==> config.mk <==
export PLATFORM = asap7
export DESIGN_NAME = msk_g4mul_hpc3_sched
export DESIGN_NICKNAME = d
export VERILOG_FILES = /design/src/rtl/msk_g4mul_hpc3_sched.sv
export SDC_FILE = /design/constraint.sdc
export NUM_CORES = 1
export LEC_CHECK = 0
export ABC_AREA = 1
export BUFFER_PORTS_ARGS = -buffer_cell BUFx2_ASAP7_75t_R
export CORE_ASPECT_RATIO = 0.6
export CORE_MARGIN = 0.75
export CORE_UTILIZATION = 49
export CORNER = BC
export CTS_BUF_LIST = BUFx4_ASAP7_75t_R BUFx8_ASAP7_75t_R
export CTS_CLUSTER_SIZE = 14
export DETAILED_ROUTE_END_ITERATION = 8
export GPL_TIMING_DRIVEN = 0
export PLACE_DENSITY = 0.78
export SYNTH_ARGS = -nofsm -noshare
export SYNTH_HDL_FRONTEND = slang
export SYNTH_SLANG_ARGS = --single-unit
==> constraint.sdc <==
# times in ps, capacitances in fF
create_clock -name clk -period 230 [get_ports clk]
set_clock_uncertainty 10 [all_clocks]
set_input_delay 11.5 -clock clk [delete_from_list [all_inputs] [get_ports clk]]
set_output_delay 11.5 -clock clk [all_outputs]
set_load 5 [all_outputs]
==> src/rtl/msk_g4mul_hpc3_sched.sv <==
// ---------------------------------------------------------------------------
// msk_g4mul_hpc3_sched
//
// Round-robin scheduler that time-shares one masked HPC3 G(4) multiplier
// (latency 1) among N requesters. Each cycle it picks at most one request,
// routes that requester's a/b sharings and a fresh randomness word to the
// multiplier, and keeps a registered copy of the a sharing (a_prev). One
// cycle later the multiplier result is tagged with the requester index and
// written into a 2-entry output FIFO.
//
// Handshakes (all of them): a transfer happens in a cycle where both valid
// and ready are high at the rising edge. Valid may not be withdrawn and its
// data may not change until the transfer. Ready may depend on valid in the
// same cycle.
//   request k : in_valid[k] / in_ready[k]   (in_ready is one-hot or zero)
//   randomness: rnd_valid   / rnd_ready     (rnd_ready == request issue)
//   result    : out_valid   / out_ready
//
// Ports
//   clk, rst                    clock, synchronous active-high reset
//   in_valid, in_ready          per-requester request handshake (N bits)
//   in_a0, in_a1, in_b0, in_b1  operand sharings, requester k at [k*d +: d]
//   rnd_valid, rnd_ready, rnd   fresh randomness (RND_W bits)
//   mul_a0, mul_a1, mul_b0, mul_b1   operand sharings to the multiplier
//   mul_a0_prev, mul_a1_prev    mul_a0/mul_a1 delayed by one cycle
//   mul_rnd                     randomness to the multiplier
//   mul_out0, mul_out1          multiplier result, valid 1 cycle after issue
//   out_valid, out_ready        FIFO head handshake
//   out_id, out0, out1          FIFO head: requester tag and result sharing
//
// Shares are only ever muxed and registered index by index; no two shares
// of a value are combined anywhere in this block.
// ---------------------------------------------------------------------------
module msk_g4mul_hpc3_sched #(
    parameter  int d     = 2,
    parameter  int N     = 4,
    localparam int RND_W = 2 * d * (d - 1),
    localparam int IDW   = (N > 1) ? $clog2(N) : 1
) (
    input  logic             clk,
    input  logic             rst,

    input  logic [N-1:0]     in_valid,
    output logic [N-1:0]     in_ready,
    input  logic [N*d-1:0]   in_a0,
    input  logic [N*d-1:0]   in_a1,
    input  logic [N*d-1:0]   in_b0,
    input  logic [N*d-1:0]   in_b1,

    input  logic             rnd_valid,
    output logic             rnd_ready,
    input  logic [RND_W-1:0] rnd,

    output logic [d-1:0]     mul_a0,
    output logic [d-1:0]     mul_a1,
    output logic [d-1:0]     mul_b0,
    output logic [d-1:0]     mul_b1,
    output logic [d-1:0]     mul_a0_prev,
    output logic [d-1:0]     mul_a1_prev,
    output logic [RND_W-1:0] mul_rnd,
    input  logic [d-1:0]     mul_out0,
    input  logic [d-1:0]     mul_out1,

    output logic             out_valid,
    input  logic             out_ready,
    output logic [IDW-1:0]   out_id,
    output logic [d-1:0]     out0,
    output logic [d-1:0]     out1
);

    // Reduce an arbitrary non-negative index modulo N to a tag.
    function automatic logic [IDW-1:0] wrap_idx(input int v);
        return IDW'(v % N);
    endfunction

    // -----------------------------------------------------------------------
    // State
    // -----------------------------------------------------------------------
    logic [IDW-1:0] ptr_q;        // first requester searched this cycle
    logic           inflight_q;   // an issue happened last cycle
    logic [IDW-1:0] tag_q;        // requester of that issue

    logic [1:0]     occ_q;        // FIFO occupancy 0..2
    logic           wr_q;         // FIFO write slot
    logic           rd_q;         // FIFO read slot
    logic [IDW-1:0] id_mem [2];
    logic [d-1:0]   r0_mem [2];
    logic [d-1:0]   r1_mem [2];

    // -----------------------------------------------------------------------
    // Round-robin grant: first valid requester at ptr, ptr+1, ... mod N
    // -----------------------------------------------------------------------
    logic           any_valid;
    logic [IDW-1:0] grant_idx;

    always_comb begin
        any_valid = 1'b0;
        grant_idx = '0;
        for (int i = 0; i < N; i++) begin
            if (!any_valid && in_valid[wrap_idx(int'(ptr_q) + i)]) begin
                any_valid = 1'b1;
                grant_idx = wrap_idx(int'(ptr_q) + i);
            end
        end
    end

    // -----------------------------------------------------------------------
    // Issue decision
    // A new issue produces a push one cycle later, so it is allowed only if
    // the FIFO entries that will still be held after this cycle's pop, plus
    // the result already in flight, leave at least one slot free. This only
    // uses registered state and out_ready, never the result data.
    // -----------------------------------------------------------------------
    logic       pop;
    logic       push;
    logic [2:0] load;
    logic       issue_ok;
    logic       issue;

    assign out_valid = (occ_q != 2'd0);
    assign pop       = out_valid & out_ready;
    assign push      = inflight_q;
    assign load      = 3'(occ_q) + 3'(inflight_q) - 3'(pop);
    assign issue_ok  = rnd_valid & (load < 3'd2);
    assign issue     = !rst & issue_ok & any_valid;

    assign in_ready  = issue ? (N'(1) << grant_idx) : '0;
    assign rnd_ready = issue;

    // -----------------------------------------------------------------------
    // Multiplier operand bus: granted shares on an issue, all-zero otherwise
    // so that a stale operand never lingers on the multiplier inputs.
    // -----------------------------------------------------------------------
    always_comb begin
        mul_a0  = '0;
        mul_a1  = '0;
        mul_b0  = '0;
        mul_b1  = '0;
        mul_rnd = '0;
        if (issue) begin
            mul_a0  = in_a0[int'(grant_idx) * d +: d];
            mul_a1  = in_a1[int'(grant_idx) * d +: d];
            mul_b0  = in_b0[int'(grant_idx) * d +: d];
            mul_b1  = in_b1[int'(grant_idx) * d +: d];
            mul_rnd = rnd;
        end
    end

    // -----------------------------------------------------------------------
    // Scheduler registers and a_prev copy
    // a_prev is loaded every cycle, so it mirrors the previous cycle's bus
    // (zero after a non-issue cycle).
    // -----------------------------------------------------------------------
    always_ff @(posedge clk) begin
        if (rst) begin
            ptr_q       <= '0;
            inflight_q  <= 1'b0;
            tag_q       <= '0;
            mul_a0_prev <= '0;
            mul_a1_prev <= '0;
        end else begin
            mul_a0_prev <= mul_a0;
            mul_a1_prev <= mul_a1;
            inflight_q  <= issue;
            if (issue) begin
                tag_q <= grant_idx;
                ptr_q <= wrap_idx(int'(grant_idx) + 1);
            end
        end
    end

    // -----------------------------------------------------------------------
    // 2-entry result FIFO
    // A push always lands in the slot not being read (occupancy is at most
    // 1 when pushing), so the head stays stable while stalled.
    // Reset clears the storage so out_id/out0/out1 read zero afterwards; a
    // result in flight during reset is dropped because push is ignored.
    // -----------------------------------------------------------------------
    always_ff @(posedge clk) begin
        if (rst) begin
            occ_q <= 2'd0;
            wr_q  <= 1'b0;
            rd_q  <= 1'b0;
            for (int i = 0; i < 2; i++) begin
                id_mem[i] <= '0;
                r0_mem[i] <= '0;
                r1_mem[i] <= '0;
            end
        end else begin
            if (push) begin
                id_mem[wr_q] <= tag_q;
                r0_mem[wr_q] <= mul_out0;
                r1_mem[wr_q] <= mul_out1;
                wr_q         <= ~wr_q;
            end
            if (pop) begin
                rd_q <= ~rd_q;
            end
            case ({push, pop})
                2'b10:   occ_q <= occ_q + 2'd1;
                2'b01:   occ_q <= occ_q - 2'd1;
                default: occ_q <= occ_q;
            endcase
        end
    end

    assign out_id = id_mem[rd_q];
    assign out0   = r0_mem[rd_q];
    assign out1   = r1_mem[rd_q];

    // The issue rule guarantees a free slot for every push.
    push_when_full_a : assert property (@(posedge clk) disable iff (rst)
        !(push && occ_q == 2'd2));

endmodule
### Word level (Yosys, flattened, before mapping)

Memories as Yosys holds them, arrays and structs flattened. A register that Yosys moved wholly into a read port is not among the register bits.
Index checks and enable logic that the tools add are counted.

* flip-flop bits (word level): 13
* bits in writable memories: 12
* input port bits: 48
* output and inout bits: 28
* memories: 3

Memories
* id_mem: depth 2, bits a word 2, read ports 1, clocked after memory_dff 1, write ports 2, RTL line 86 `logic [IDW-1:0] id_mem [2];`
* r0_mem: depth 2, bits a word 2, read ports 1, clocked after memory_dff 1, write ports 2, RTL line 87 `logic [d-1:0] r0_mem [2];`
* r1_mem: depth 2, bits a word 2, read ports 1, clocked after memory_dff 1, write ports 2, RTL line 88 `logic [d-1:0] r1_mem [2];`

* add/sub/neg operators: 8
* magnitude comparators: 5
* equal/unequal tests: 2
* shift-type cells: 5
* muxes and demuxes: 43
* bitwise gates (word level): 6
* reductions and logical operators: 12

Operators with widths (number)
* $shiftx A8 B4 Y2: 4
* $mux W1: 25
* $mux W2: 11
* $lt A2 B3 Y1 const B: 4
* $bmux W1 S2: 4
* $mux W4: 2
* $add A2 B1 Y2 const B: 3
* $reduce_or A2 Y1: 3
* $add A2 B2 Y2 const B: 2
* $and A1 B1 Y1: 4
* $logic_not A1 Y1: 4
* $pmux W2 S2: 1
* $reduce_bool A2 Y1: 2
* $shl A1 B2 Y4 const A: 1
* $add A2 B1 Y3: 1
* $logic_and A1 B1 Y1: 3
* $lt A3 B2 Y1 const B: 1
* $sub A3 B1 Y3: 1
* $eq A2 B1 Y1 const B: 1
* $eq A2 B2 Y1 const B: 1
* $not A1 Y1: 2
* $sub A2 B1 Y2 const B: 1

### Logic depth before layout (Yosys ltp)

Gate-level depths: netlist (run 1).

* depth in word-level cells: 14
* depth in mapped cells: 12
* depth with buffers taken out: 11

### Least setup slack after synthesis (run 1)

No wires, ideal clock.

* kind: register to output
* start: reg occ_q[0]
* end: out in_ready[3]
* arrival: 241.4 ps
* setup slack: -32.9 ps
* stages on the path, launching flop included: 10
* buffers on the path: 1
* cell sequence: DFFHQNx1 -> NAND2x1 -> NAND2x1 -> OR2x2 -> NAND2x1 -> NAND2x1 -> NAND2x1 -> BUFx3 -> INVx1 -> AND3x1

* word-level cells in the longest chain between the ends: 8
* elaborated cells on any way between the ends: 9
* those cells by class: add/sub (2); order compare (1); mux (1); bitwise (4); reduce/logical (1)

Ends and longest elaborated chain
* start, declared: RTL line 83 `logic [1:0] occ_q;`
* start signal, assigned: RTL line 200 `2'b10: occ_q <= occ_q + 2'd1;`
* start signal, assigned: RTL line 201 `2'b01: occ_q <= occ_q - 2'd1;`
* start signal, assigned: RTL line 202 `default: occ_q <= occ_q;`
* $reduce_bool A2 Y1: RTL line 120 `assign out_valid = (occ_q != 2'd0);`
* named net out_valid: RTL line 64 `output logic out_valid,`
* $and A1 B1 Y1: RTL line 121 `assign pop = out_valid & out_ready;`
* $sub A3 B1 Y3: RTL line 123 `assign load = 3'(occ_q) + 3'(inflight_q) - 3'(pop);`
* $lt A3 B2 Y1: RTL line 124 `assign issue_ok = rnd_valid & (load < 3'd2);`
* $and A1 B1 Y1: RTL line 124
* $and A1 B1 Y1 (2 in a row): RTL line 125 `assign issue = !rst & issue_ok & any_valid;`
* named net rnd_ready: RTL line 51 `output logic rnd_ready,`
* $mux W4: RTL line 127 `assign in_ready = issue ? (N'(1) << grant_idx) : '0;`
* end, declared: RTL line 44 `output logic [N-1:0] in_ready,`

The timed path passes the listed nets, and every way through them passes these cells.

### Worst setup path after layout (run 1)

* start: reg ptr_q[0]
* end: out mul_a1[1]

* word-level cells in the longest chain between the ends: 14
* elaborated cells on any way between the ends: 28
* those cells by class: add/sub (3); shift (1); mux (17); bitwise (1); reduce/logical (6)

Ends and longest elaborated chain
* start, declared: RTL line 79 `logic [IDW-1:0] ptr_q;`
* start signal, assigned: RTL line 167 `ptr_q <= wrap_idx(int'(grant_idx) + 1);`
* parallel branches: the longest is 13 deep, another holds $add A2 B1 Y2
* $mux W2 (*): RTL line 140 `if (issue) begin`
* end, declared: RTL line 55 `output logic [d-1:0] mul_a1,`

Mark *: on every way between the ends. The select of a mux whose other input is x is not followed.

==> impl_metrics.py, run 1 <==
metrics = {
    "cts": {
        "cts_root_buffer": "BUFx4",
        "cts_tree": "built",
        "path_clk_slew_ps": 20,
        "clock_path_buffers": 2,
        "h-tree-depth": 1,
        "insertion_delay_ps": 41,
        "cts_buffers": 3,
        "cts_num_sinks": 26,
    },
    "synthesis": {
        "netlist.area_leader.share": 0.245,
        "synth_seq_cells": 26,
        "synth_cell_types": 24,
        "ys_warn_count": 1,
        "synthTopCellsByArea": "DFFHQNx1 (24%), NOR2x1 (12%), AOI21x1 (11%), NAND2x1 (9.9%), OAI21x1 (9.4%)",
        "yosysSeqAreaShare": 0.245,
        "synth_area_um2": 31.0,
        "synthCells": 288,
        "yosys.area.top_type": "DFFHQNx1",
        "syn-mean-instance-area_um2": 0.107,
        "syn_nets": 336,
    },
    "setup_path": {
        "crit_arrival_ps": 288,
        "rr_startpoint": "ptr_q[0]",
        "start_kind": "flop",
        "cp_num_buf_inv": 4,
        "worstPathCellList": "BUFx6f > BUFx12f > OAI21x1 > NAND2x1 > NAND2x2 > NOR2x2 > OAI21x1 > BUFx3 > AND2x4 > OAI21x1 > NAND2x2 > BUFx6f",
        "worstPathRequired_ps": 209,
        "r2r_slack_ps": -35,
        "reg2reg_depth": 12,
        "max_stage_delay_ps": 40,
        "path_common_cell": "OAI21x1",
        "cp_top_family": "simple AND/OR/NAND/NOR gates",
        "path_max_fanout": 6,
        "crit_type": "reg -> out",
        "end_kind": "output pin",
        "r2r-end": "mul_a0_prev[1]",
        "cpMaxStageDelayCell": "DFFHQNx1",
    },
    "timing": {
        "slew_headroom": 0.851,
        "fmax_mhz": 3230,
        "drv_slew": 0,
        "max_slew.worst_pin.slew_ps": 47.8,
        "hold_violations": 0,
        "period_minus_slack_ps": 310,
        "setup_viol": 25,
        "final.period_utilization": 1.35,
        "rsz0062_at_grt": "true",
        "fin_ws_ps": -79.9,
    },
    "die": {
        "start_util": 0.511,
        "coreArea_um2": 60.6,
        "rows": 22,
        "pin_count": 76,
        "die_x_um": 11.8,
        "dieArea_um2": 90.0,
        "die_h_um": 7.66,
    },
    "routing": {
        "firstDrtPassIters": 3,
        "totalWireLength_um": 795,
        "drc_errors": 0,
        "wl_per_cell_um": 1.66,
        "drtIter0Drc": 38,
        "avgViaCountPerCell": 6.00,
        "dr_total_vias": 2878,
        "ant_nets": 0,
    },
    "global_routing": {
        "grtUsageTotal": 0.110,
        "grt_max_degree": 15,
        "grt_overflow": 0,
        "grt_pass1_vias": 2777,
        "grt_pass1_wl_um": 1270,
    },
    "power": {
        "p_sw_mw": 0.400,
        "clockPowerShare": 0.113,
        "switching_share": 0.439,
        "leakagePower_nw": 32.4,
        "ir_drop_uv": 10300,
        "p_int_mw": 0.511,
        "power-per-cell-area_mw_per_mm2": 19500,
        "pwr-share-comb": 0.651,
        "p_seq_frac": 0.236,
    },
    "final_layout": {
        "fin_util": 0.771,
        "syn_to_final_growth_pct": 51.1,
        "diodes": 0,
        "final_common_cell": "BUFx2",
        "drive_gt1_frac": 0.514,
        "final_area_um2": 46.8,
        "most-common-layout-cells": "BUFx2 (98), INVx1 (54), BUFx3 (39)",
        "final_nets": 485,
    },
    "run": {
        "drv_cap": 0,
    },
    "min_path": {
        "hold_path.class": "in -> reg",
        "hold-path-cell-count": 5,
        "hold_end": "mul_a1_prev[1]",
        "hold_start": "in_a1[5]",
    },
    "outcome": {
        "outcome": "finished, violations left",
        "violations": "negative setup slack",
    },
    "place": {
        "routabilityCongestion": 0.582,
        "hpwl_um": 545,
        "dpl_cell_area_um2": 38.6,
        "io_buffer_count": 74,
    },
}
timing repair:
| item | CTS | global route |
|---|---|---|
| cloned | 2 | 0 |
| gates resized for setup | 46 | 10 |
| setup endpoints to repair | 25 | 25 |
| pin swaps | 28 | 19 |
| setup buffers | 27 | 7 |
| endpoints found under the hold margin | 18 | 0 |
| hold buffers | 34 | 0 |
power by group through the flow:
stage	clock network (mW)	logic (mW)	registers (mW)
final	0.103	0.593	0.215
after global routing	0.108	0.614	0.216
after CTS	0.104	0.570	0.215
after detailed placement	0	0.465	0.222
after global placement	0	0.460	0.222
after floorplan	0	0.388	0.221
stage by stage:
step / power (mW) / std cells / TNS (ps) / hold WS [ps] / setup slack [ps]
2_1_floorplan: 0.609 / 288 / -273 / 6.70 / -23.5
4_1_cts: 0.888 / 473 / -1066 / 0.139 / -75.9
5_1_grt: 0.938 / 480 / -1513 / 1.42 / -87.7
3_3_place_gp: 0.682 / 406 / -751 / 19.7 / -56.6
6_report: 0.911 / 480 / -1308 / 1.29 / -79.9
3_5_place_dp: 0.687 / 406 / -787 / 19.5 / -59.1
tightest hold or removal path, stage by stage:
cell	delay [ps]
BUFx2	11
AND2x4	13
OAI21x1	11
BUFx3	13
NAND2x1	5
state kept, by name, summed over array words and instances, names as in the netlist, named ones only:
| name | flops |
|---|---|
| ptr_q | 2 |
| id_mem | 4 |
| mul_a1_prev | 2 |
| r1_mem | 4 |
| r0_mem | 4 |
| wr_q | 1 |
| rd_q | 1 |
| tag_q | 2 |
| inflight_q | 1 |
| mul_a0_prev | 2 |
| occ_q | 2 |
synth_stat cells:
cell type and instances:
AND2x2 20, AND3x1 5, AO21x1 9, AO32x1 12, AOI211x1 1, AOI21x1 29, BUFx12f 1, BUFx2 4
BUFx3 3, BUFx6f 1, DFFHQNx1 26, INVx1 57, INVx4 1, NAND2x1 35, NAND2x2 5, NOR2x1 41
NOR2x2 3, NOR3x1 1, OA21x2 5, OAI21x1 25, OR2x2 1, OR3x1 1, XNOR2x2 1, XOR2x2 1
how the worst max path moves through the flow:
| stage | depth (start not counted) | slack, ps | start | end |
|---|---|---|---|---|
| finish | 12 | -80 | ptr_q[0] | mul_a1[1] |
| global route | 12 | -88 | ptr_q[0] | mul_a1[1] |
| CTS | 14 | -76 | ptr_q[0] | mul_a1[1] |
| detailed placement | 13 | -59 | ptr_q[0] | mul_a0[0] |
| global placement | 13 | -57 | ptr_q[0] | mul_a0[0] |
| floorplan | 10 | -24 | ptr_q[0] | mul_a0[0] |
logic make-up (layout without fill, tap and decap cells):
kind of cell	after synthesis	count (layout)	share of synthesized area
buffers and inverters	67	215	0.114
AND/OR/NAND/NOR	112	112	0.334
AO/OA/AOI/OAI	81	81	0.296
XOR/XNOR	2	2	0.0104
flip-flops	26	26	0.245
layout make-up:
cell class / instances / area (µm²)
Multi-Input combinational cell: 195 / 21.7
Fill cell: 277 / 13.9
Timing Repair Buffer: 144 / 12.0
Sequential cell: 26 / 7.60
Inverter: 58 / 2.65
Tap cell: 44 / 1.28
Buffer: 9 / 1.14
Clock buffer: 4 / 0.481
routing by layer:
metal	track usage	vias to the layer above	wire, µm	share of wire
M1	-	1205	-	-
M2	0.271	1455	326	0.41
M3	0.205	194	348	0.44
M4	0.0373	24	104	0.13
M5	0.0211	0	16	0.020
M6	0	0	0	0
M7	0	-	0	0
No activity file was read; power rests on OpenSTA's default activity.
==> run 2, diff against run 1 <==
--- a/config.mk
+++ b/config.mk
@@ -8,7 +8,7 @@
 export ABC_AREA = 1
 export BUFFER_PORTS_ARGS = -buffer_cell BUFx2_ASAP7_75t_R
 export CORE_ASPECT_RATIO = 0.6
-export CORE_MARGIN = 0.75
+export CORE_MARGIN = 1.2
 export CORE_UTILIZATION = 49
 export CORNER = BC
 export CTS_BUF_LIST = BUFx4_ASAP7_75t_R BUFx8_ASAP7_75t_R
==> run 2 against run 1 <==
Net effect: fmax grew 0.50%; global-route usage fell by 2.0 points; first-iteration DRC count is 2.6% lower; sequential share of layout area grew 0.49 points; sequential power about the same; hold slack worse by 1.9 ps; the flow finishes with violations (negative hold slack, negative setup slack); sequential cell count stayed put; critical path depth is 2 higher; critical path type unchanged; final cell count is 2.5% lower.
==> impl_metrics.py, run 2 (synthesized netlist as in run 1, its figures left out) <==
metrics = {
    "outcome": {
        "outcome": "finished, violations left",
        "violations": "negative hold slack, negative setup slack",
    },
    "routing": {
        "totalWireLength_um": 809,
        "dr_wl_m3_um": 337,
        "route.m4.wl_um": 116,
        "ant_nets": 0,
        "avgViaCountPerCell": 6.08,
        "drc_errors": 0,
        "dr_total_vias": 2847,
        "drtIter0Drc": 37,
        "firstDrtPassIters": 3,
        "m2Wirelength_um": 335,
        "wl_per_cell_um": 1.73,
    },
    "timing": {
        "rsz0062_at_grt": "true",
        "hold-worst-slack_ps": -0.625,
        "hold_violations": 2,
        "drv_slew": 0,
        "fmax_mhz": 3240,
        "slew_headroom": 0.844,
        "period_minus_slack_ps": 308,
        "final.period_utilization": 1.34,
        "max_slew.worst_pin.slew_ps": 50.0,
        "fin_ws_ps": -78.4,
        "setup_viol": 24,
    },
    "cts": {
        "cts_root_buffer": "BUFx4",
        "h-tree-depth": 1,
        "path_clk_slew_ps": 22,
        "clock_path_buffers": 2,
        "insertion_delay_ps": 41,
        "cts_buffers": 3,
        "cts_num_sinks": 26,
        "cts_tree": "built",
    },
    "power": {
        "power_mw": 0.885,
        "p_seq_frac": 0.243,
        "switching_share": 0.445,
        "p_sw_mw": 0.394,
        "clockPowerShare": 0.116,
        "power-per-cell-area_mw_per_mm2": 19500,
        "ir_drop_uv": 11100,
        "pwr-share-comb": 0.641,
        "p_int_mw": 0.492,
        "leakagePower_nw": 31.0,
    },
    "die": {
        "dieArea_um2": 108,
        "pin_count": 76,
        "start_util": 0.511,
        "rows": 22,
        "die_x_um": 12.7,
        "die_h_um": 8.56,
        "coreArea_um2": 60.6,
    },
    "place": {
        "place_ws_ps": -59.1,
        "dpl_cell_area_um2": 38.6,
        "routabilityCongestion": 0.566,
        "io_buffer_count": 74,
        "hpwl_um": 587,
    },
    "min_path": {
        "hold-path-cell-count": 5,
        "hold_path.class": "in -> reg",
    },
    "setup_path": {
        "crit_arrival_ps": 287,
        "crit_type": "reg -> out",
        "start_kind": "flop",
        "worstPathRequired_ps": 209,
        "reg2reg_depth": 15,
        "path_max_fanout": 8,
        "end_kind": "output pin",
    },
    "final_layout": {
        "final_area_um2": 45.4,
        "final_nets": 473,
        "drive_gt1_frac": 0.491,
        "final_common_cell": "BUFx2",
        "most-common-layout-cells": "BUFx2 (93), INVx1 (54), NOR2x1 (35)",
        "top_regs": "id_mem x4, r0_mem x4, r1_mem x4",
        "diodes": 0,
        "syn_to_final_growth_pct": 46.6,
    },
    "global_routing": {
        "grtUsageTotal": 0.0900,
        "grt_max_degree": 15,
        "grt_overflow": 0,
        "grt_pass1_wl_um": 1290,
        "grt_pass1_vias": 2733,
    },
    "run": {
        "drv_cap": 0,
    },
}
-- run 2: cell types whose count changed in the layout (fill, tap and decap cells not counted), sizes merged --
cell	before	now
BUF	157	145
-- run 2: metrics by stage --
step                instances  setup TNS, ps  utilization
global placement          406           -746        0.637
detailed placement        406           -796        0.637
floorplan                 288           -273            -
CTS                       456          -1098        0.726
finish                    468          -1214        0.749
global route              468          -1440        0.749
-- run 2: final cells by class --
class | count | area (µm²)
plain buffers | 9 | 1.14
inverters | 58 | 2.65
well taps | 44 | 1.28
repair buffers | 132 | 10.8
clock buffers | 4 | 0.481
fillers | 341 | 15.2
flip-flops and latches | 26 | 7.60
multi-input cells | 195 | 21.5
-- run 2: worst max-delay path, stage by stage, from the launching register on --
cell      delay (ps)
DFFHQNx1          40
BUFx6f            19
BUFx12f           17
NAND2x2           10
OAI21x1           13
BUFx3             17
NOR2x1             7
OAI21x1           10
NAND2x2           12
OAI21x1           20
BUFx3             24
AND2x4            15
OAI21x1           14
NAND2x2            8
BUFx6f            14
-- run 2: metal layers --
| layer | up-vias | share of wire | GRT usage |
|---|---|---|---|
| M1 | 1181 | - | - |
| M5 | 0 | 0.023 | 0.0173 |
| M7 | - | 0 | 0 |
| M6 | 0 | 0 | 0 |
| M4 | 23 | 0.14 | 0.0434 |
| M3 | 191 | 0.42 | 0.158 |
| M2 | 1452 | 0.41 | 0.221 |
-- run 2: worst paths after layout --
kind	to	from	slack, ps
setup / recovery	mul_a1[1]	ptr_q[0]	-78
hold / removal	mul_a0_prev[0]	in_a0[4]	-0.6
setup reg to reg	mul_a0_prev[1]	ptr_q[0]	-40
hold reg to reg	id_mem[0][0]	id_mem[0][0]	33
-- run 2: repair_timing --
item / in CTS / in global routing
hold buffers: 30 / 1
setup endpoints to repair: 25 / 25
gates cloned: 2 / 0
gates resized for setup: 41 / 12
hold endpoints to repair: 18 / 1
pin swaps: 35 / 16
setup buffers: 14 / 12
-- run 2: power by group through the flow --
stage	registers [mW]	logic, mW	clock network [mW]
2_1_floorplan	0.221	0.388	0
3_3_place_gp	0.222	0.460	0
5_1_grt	0.216	0.592	0.109
4_1_cts	0.215	0.544	0.105
6_report	0.215	0.568	0.102
3_5_place_dp	0.222	0.465	0
==> run 3, diff against run 2 <==
--- a/config.mk
+++ b/config.mk
@@ -7,7 +7,7 @@
 export LEC_CHECK = 0
 export ABC_AREA = 1
 export BUFFER_PORTS_ARGS = -buffer_cell BUFx2_ASAP7_75t_R
-export CORE_ASPECT_RATIO = 0.6
+export CORE_ASPECT_RATIO = 1.1
 export CORE_MARGIN = 1.2
 export CORE_UTILIZATION = 49
 export CORNER = BC
==> run 3 against run 2 <==
Net effect: the run ends with negative setup slack unresolved; total power is 1.1% lower; final cell count is 5.8% higher; routed wire length is 8.3% lower; worst setup slack better by 4.7 ps; design area is 2.2% higher; sequential share of layout area is 0.36 points lower; critical endpoint is now mul_a1[0]; clock power is 14% lower; sequential power hardly changed.
==> impl_metrics.py, run 3 (synthesized netlist as in run 1, its figures left out) <==
metrics = {
    "global_routing": {
        "grtUsageTotal": 0.0848,
        "grt_max_degree": 16,
        "grt_pass1_wl_um": 1200,
        "grt_pass1_vias": 2804,
        "grt_overflow": 0,
    },
    "outcome": {
        "outcome": "finished, violations left",
        "violations": "negative setup slack",
    },
    "setup_path": {
        "end_kind": "output pin",
        "max_stage_delay_ps": 40,
        "worstPathCellList": "BUFx6f > BUFx12f > NAND2x2 > OAI21x1 > NAND2x1 > BUFx3 > AOI21x1 > OAI21x1 > NAND2x1 > AOI21x1 > BUFx6f > OAI21x1 > NAND2x2 > BUFx6f",
        "cp-endpoint": "mul_a1[0]",
        "cp-startpoint": "ptr_q[0]",
        "r2r_slack_ps": -25,
        "worstPathRequired_ps": 209,
        "cp.depth": 14,
        "rr_startpoint": "ptr_q[0]",
        "crit_type": "reg -> out",
        "cp_num_buf_inv": 5,
        "path_max_fanout": 8,
        "r2r-end": "mul_a0_prev[1]",
        "cp_top_family": "buffers and inverters",
        "crit_arrival_ps": 282,
        "start_kind": "flop",
        "reg2reg_depth": 14,
        "cpMaxStageDelayCell": "DFFHQNx1",
    },
    "timing": {
        "fin_tns_setup_ps": -1115,
        "slew_headroom": 0.856,
        "max_slew.worst_pin.slew_ps": 46.1,
        "drv_slew": 0,
        "hold_violations": 0,
        "rsz0062_at_grt": "true",
        "fin_ws_ps": -73.7,
        "hold-worst-slack_ps": 0.356,
        "final.period_utilization": 1.32,
        "period_minus_slack_ps": 304,
        "fmax_mhz": 3290,
        "setup_viol": 25,
    },
    "power": {
        "pwr-share-comb": 0.654,
        "p_seq_frac": 0.245,
        "clockPowerShare": 0.100,
        "switching_share": 0.447,
        "p_int_mw": 0.484,
        "p_sw_mw": 0.392,
        "ir_drop_uv": 5330,
        "leakagePower_nw": 31.3,
        "power-per-cell-area_mw_per_mm2": 18900,
    },
    "die": {
        "die_x_um": 9.98,
        "dieArea_um2": 107,
        "coreArea_um2": 60.8,
        "die_h_um": 10.7,
        "rows": 30,
        "start_util": 0.509,
        "pin_count": 76,
    },
    "final_layout": {
        "final_common_cell": "BUFx2",
        "fillCellCount": 312,
        "most-common-layout-cells": "BUFx2 (96), INVx1 (55), BUFx3 (42)",
        "top_regs": "id_mem x4, r0_mem x4, r1_mem x4",
        "syn_to_final_growth_pct": 49.8,
        "final_nets": 484,
        "fin_util": 0.763,
        "multiInputGateArea_um2": 21.3,
        "layout.cells.non_filler": 495,
        "diodes": 0,
        "drive_gt1_frac": 0.497,
        "seqCellArea_um2": 7.60,
    },
    "routing": {
        "dr_total_vias": 2857,
        "ant_nets": 0,
        "drtIter0Drc": 15,
        "firstDrtPassIters": 2,
        "route.m4.wl_um": 72,
        "drc_errors": 0,
        "wl_per_cell_um": 1.50,
        "totalWireLength_um": 742,
        "avgViaCountPerCell": 5.77,
        "m2Wirelength_um": 236,
        "dr_wl_m3_um": 387,
    },
    "cts": {
        "insertion_delay_ps": 41,
        "path_clk_slew_ps": 22,
        "cts_root_buffer": "BUFx4",
        "h-tree-depth": 1,
        "cts_buffers": 3,
        "clock_path_buffers": 2,
        "cts_num_sinks": 26,
        "cts_tree": "built",
    },
    "place": {
        "routabilityCongestion": 0.537,
        "hpwl_um": 532,
        "place_ws_ps": -54.1,
        "io_buffer_count": 74,
        "dpl.cell_count": 422,
    },
    "min_path": {
        "hold_path.class": "in -> reg",
    },
    "run": {
        "drv_cap": 0,
    },
}
run 3: changes by cell type in the layout (fill, tap and decap cells not counted), moves of 2 or more:
cell	before	now
BUFx3	34	42
BUFx2	93	96
NOR2x1	35	38
NOR2x2	9	6
NAND2x2	20	22
run 3: per-layer routing:
metal | global-route usage | vias to the layer above | share of wire
M4 | 0.0326 | 47 | 0.097
M5 | 0.0296 | 0 | 0.061
M3 | 0.191 | 163 | 0.52
M7 | 0 | - | 0
M1 | - | 1204 | -
M6 | 0 | 0 | 0
M2 | 0.155 | 1443 | 0.32
run 3: worst min path at each step:
stage | from | end | cells after the start | slack, ps
finish | in_a0[2] | mul_a0_prev[0] | 5 | 0.4
global placement | mul_out1[1] | r1_mem[1][1] | 2 | 20
floorplan | mul_out0[1] | r0_mem[1][1] | 1 | 7
detailed placement | mul_out0[1] | r0_mem[0][1] | 2 | 20
CTS | in_a1[5] | mul_a1_prev[1] | 5 | 0.7
global route | in_a0[2] | mul_a0_prev[0] | 5 | 0.9
run 3: final cells by class:
type,count,share of cell area
inverter,58,0.0569
buffer,9,0.0245
clock inverter,1,0.00157
sequential,26,0.164
timing repair buffer,142,0.249
multi-input combinational,196,0.460
tap,60,0.0377
clock buffer,3,0.00660
run 3: power groups by stage:
stage,clock (mW),combinational [mW],sequential (mW)
after floorplan,0,0.388,0.221
after global placement,0,0.458,0.222
after detailed placement,0,0.462,0.222
after CTS,0.0876,0.540,0.215
after global routing,0.0918,0.595,0.216
final,0.0879,0.573,0.215
run 3: per-stage QoR:
stage          power, mW  area, µm²
2_1_floorplan      0.609       31.9
3_5_place_dp       0.684       39.1
4_1_cts            0.843       44.9
3_3_place_gp       0.680       39.1
5_1_grt            0.903       46.4
6_report           0.876       46.4
run 3: tightest hold or removal path: cells and delay by family:
kind / cells / cell delay (ps)
AND/OR/NAND/NOR: 2 / 19
AO/OA/AOI/OAI: 1 / 12
buffers and inverters: 2 / 23
run 3: repair_timing:
| item | in CTS | in global routing |
|---|---|---|
| setup buffers | 21 | 12 |
| pin swaps | 21 | 20 |
| resized for setup | 34 | 6 |
| endpoints found under the setup margin | 25 | 25 |
| cloned | 1 | 1 |
| hold buffers | 34 | 0 |
| endpoints found under the hold margin | 18 | 0 |
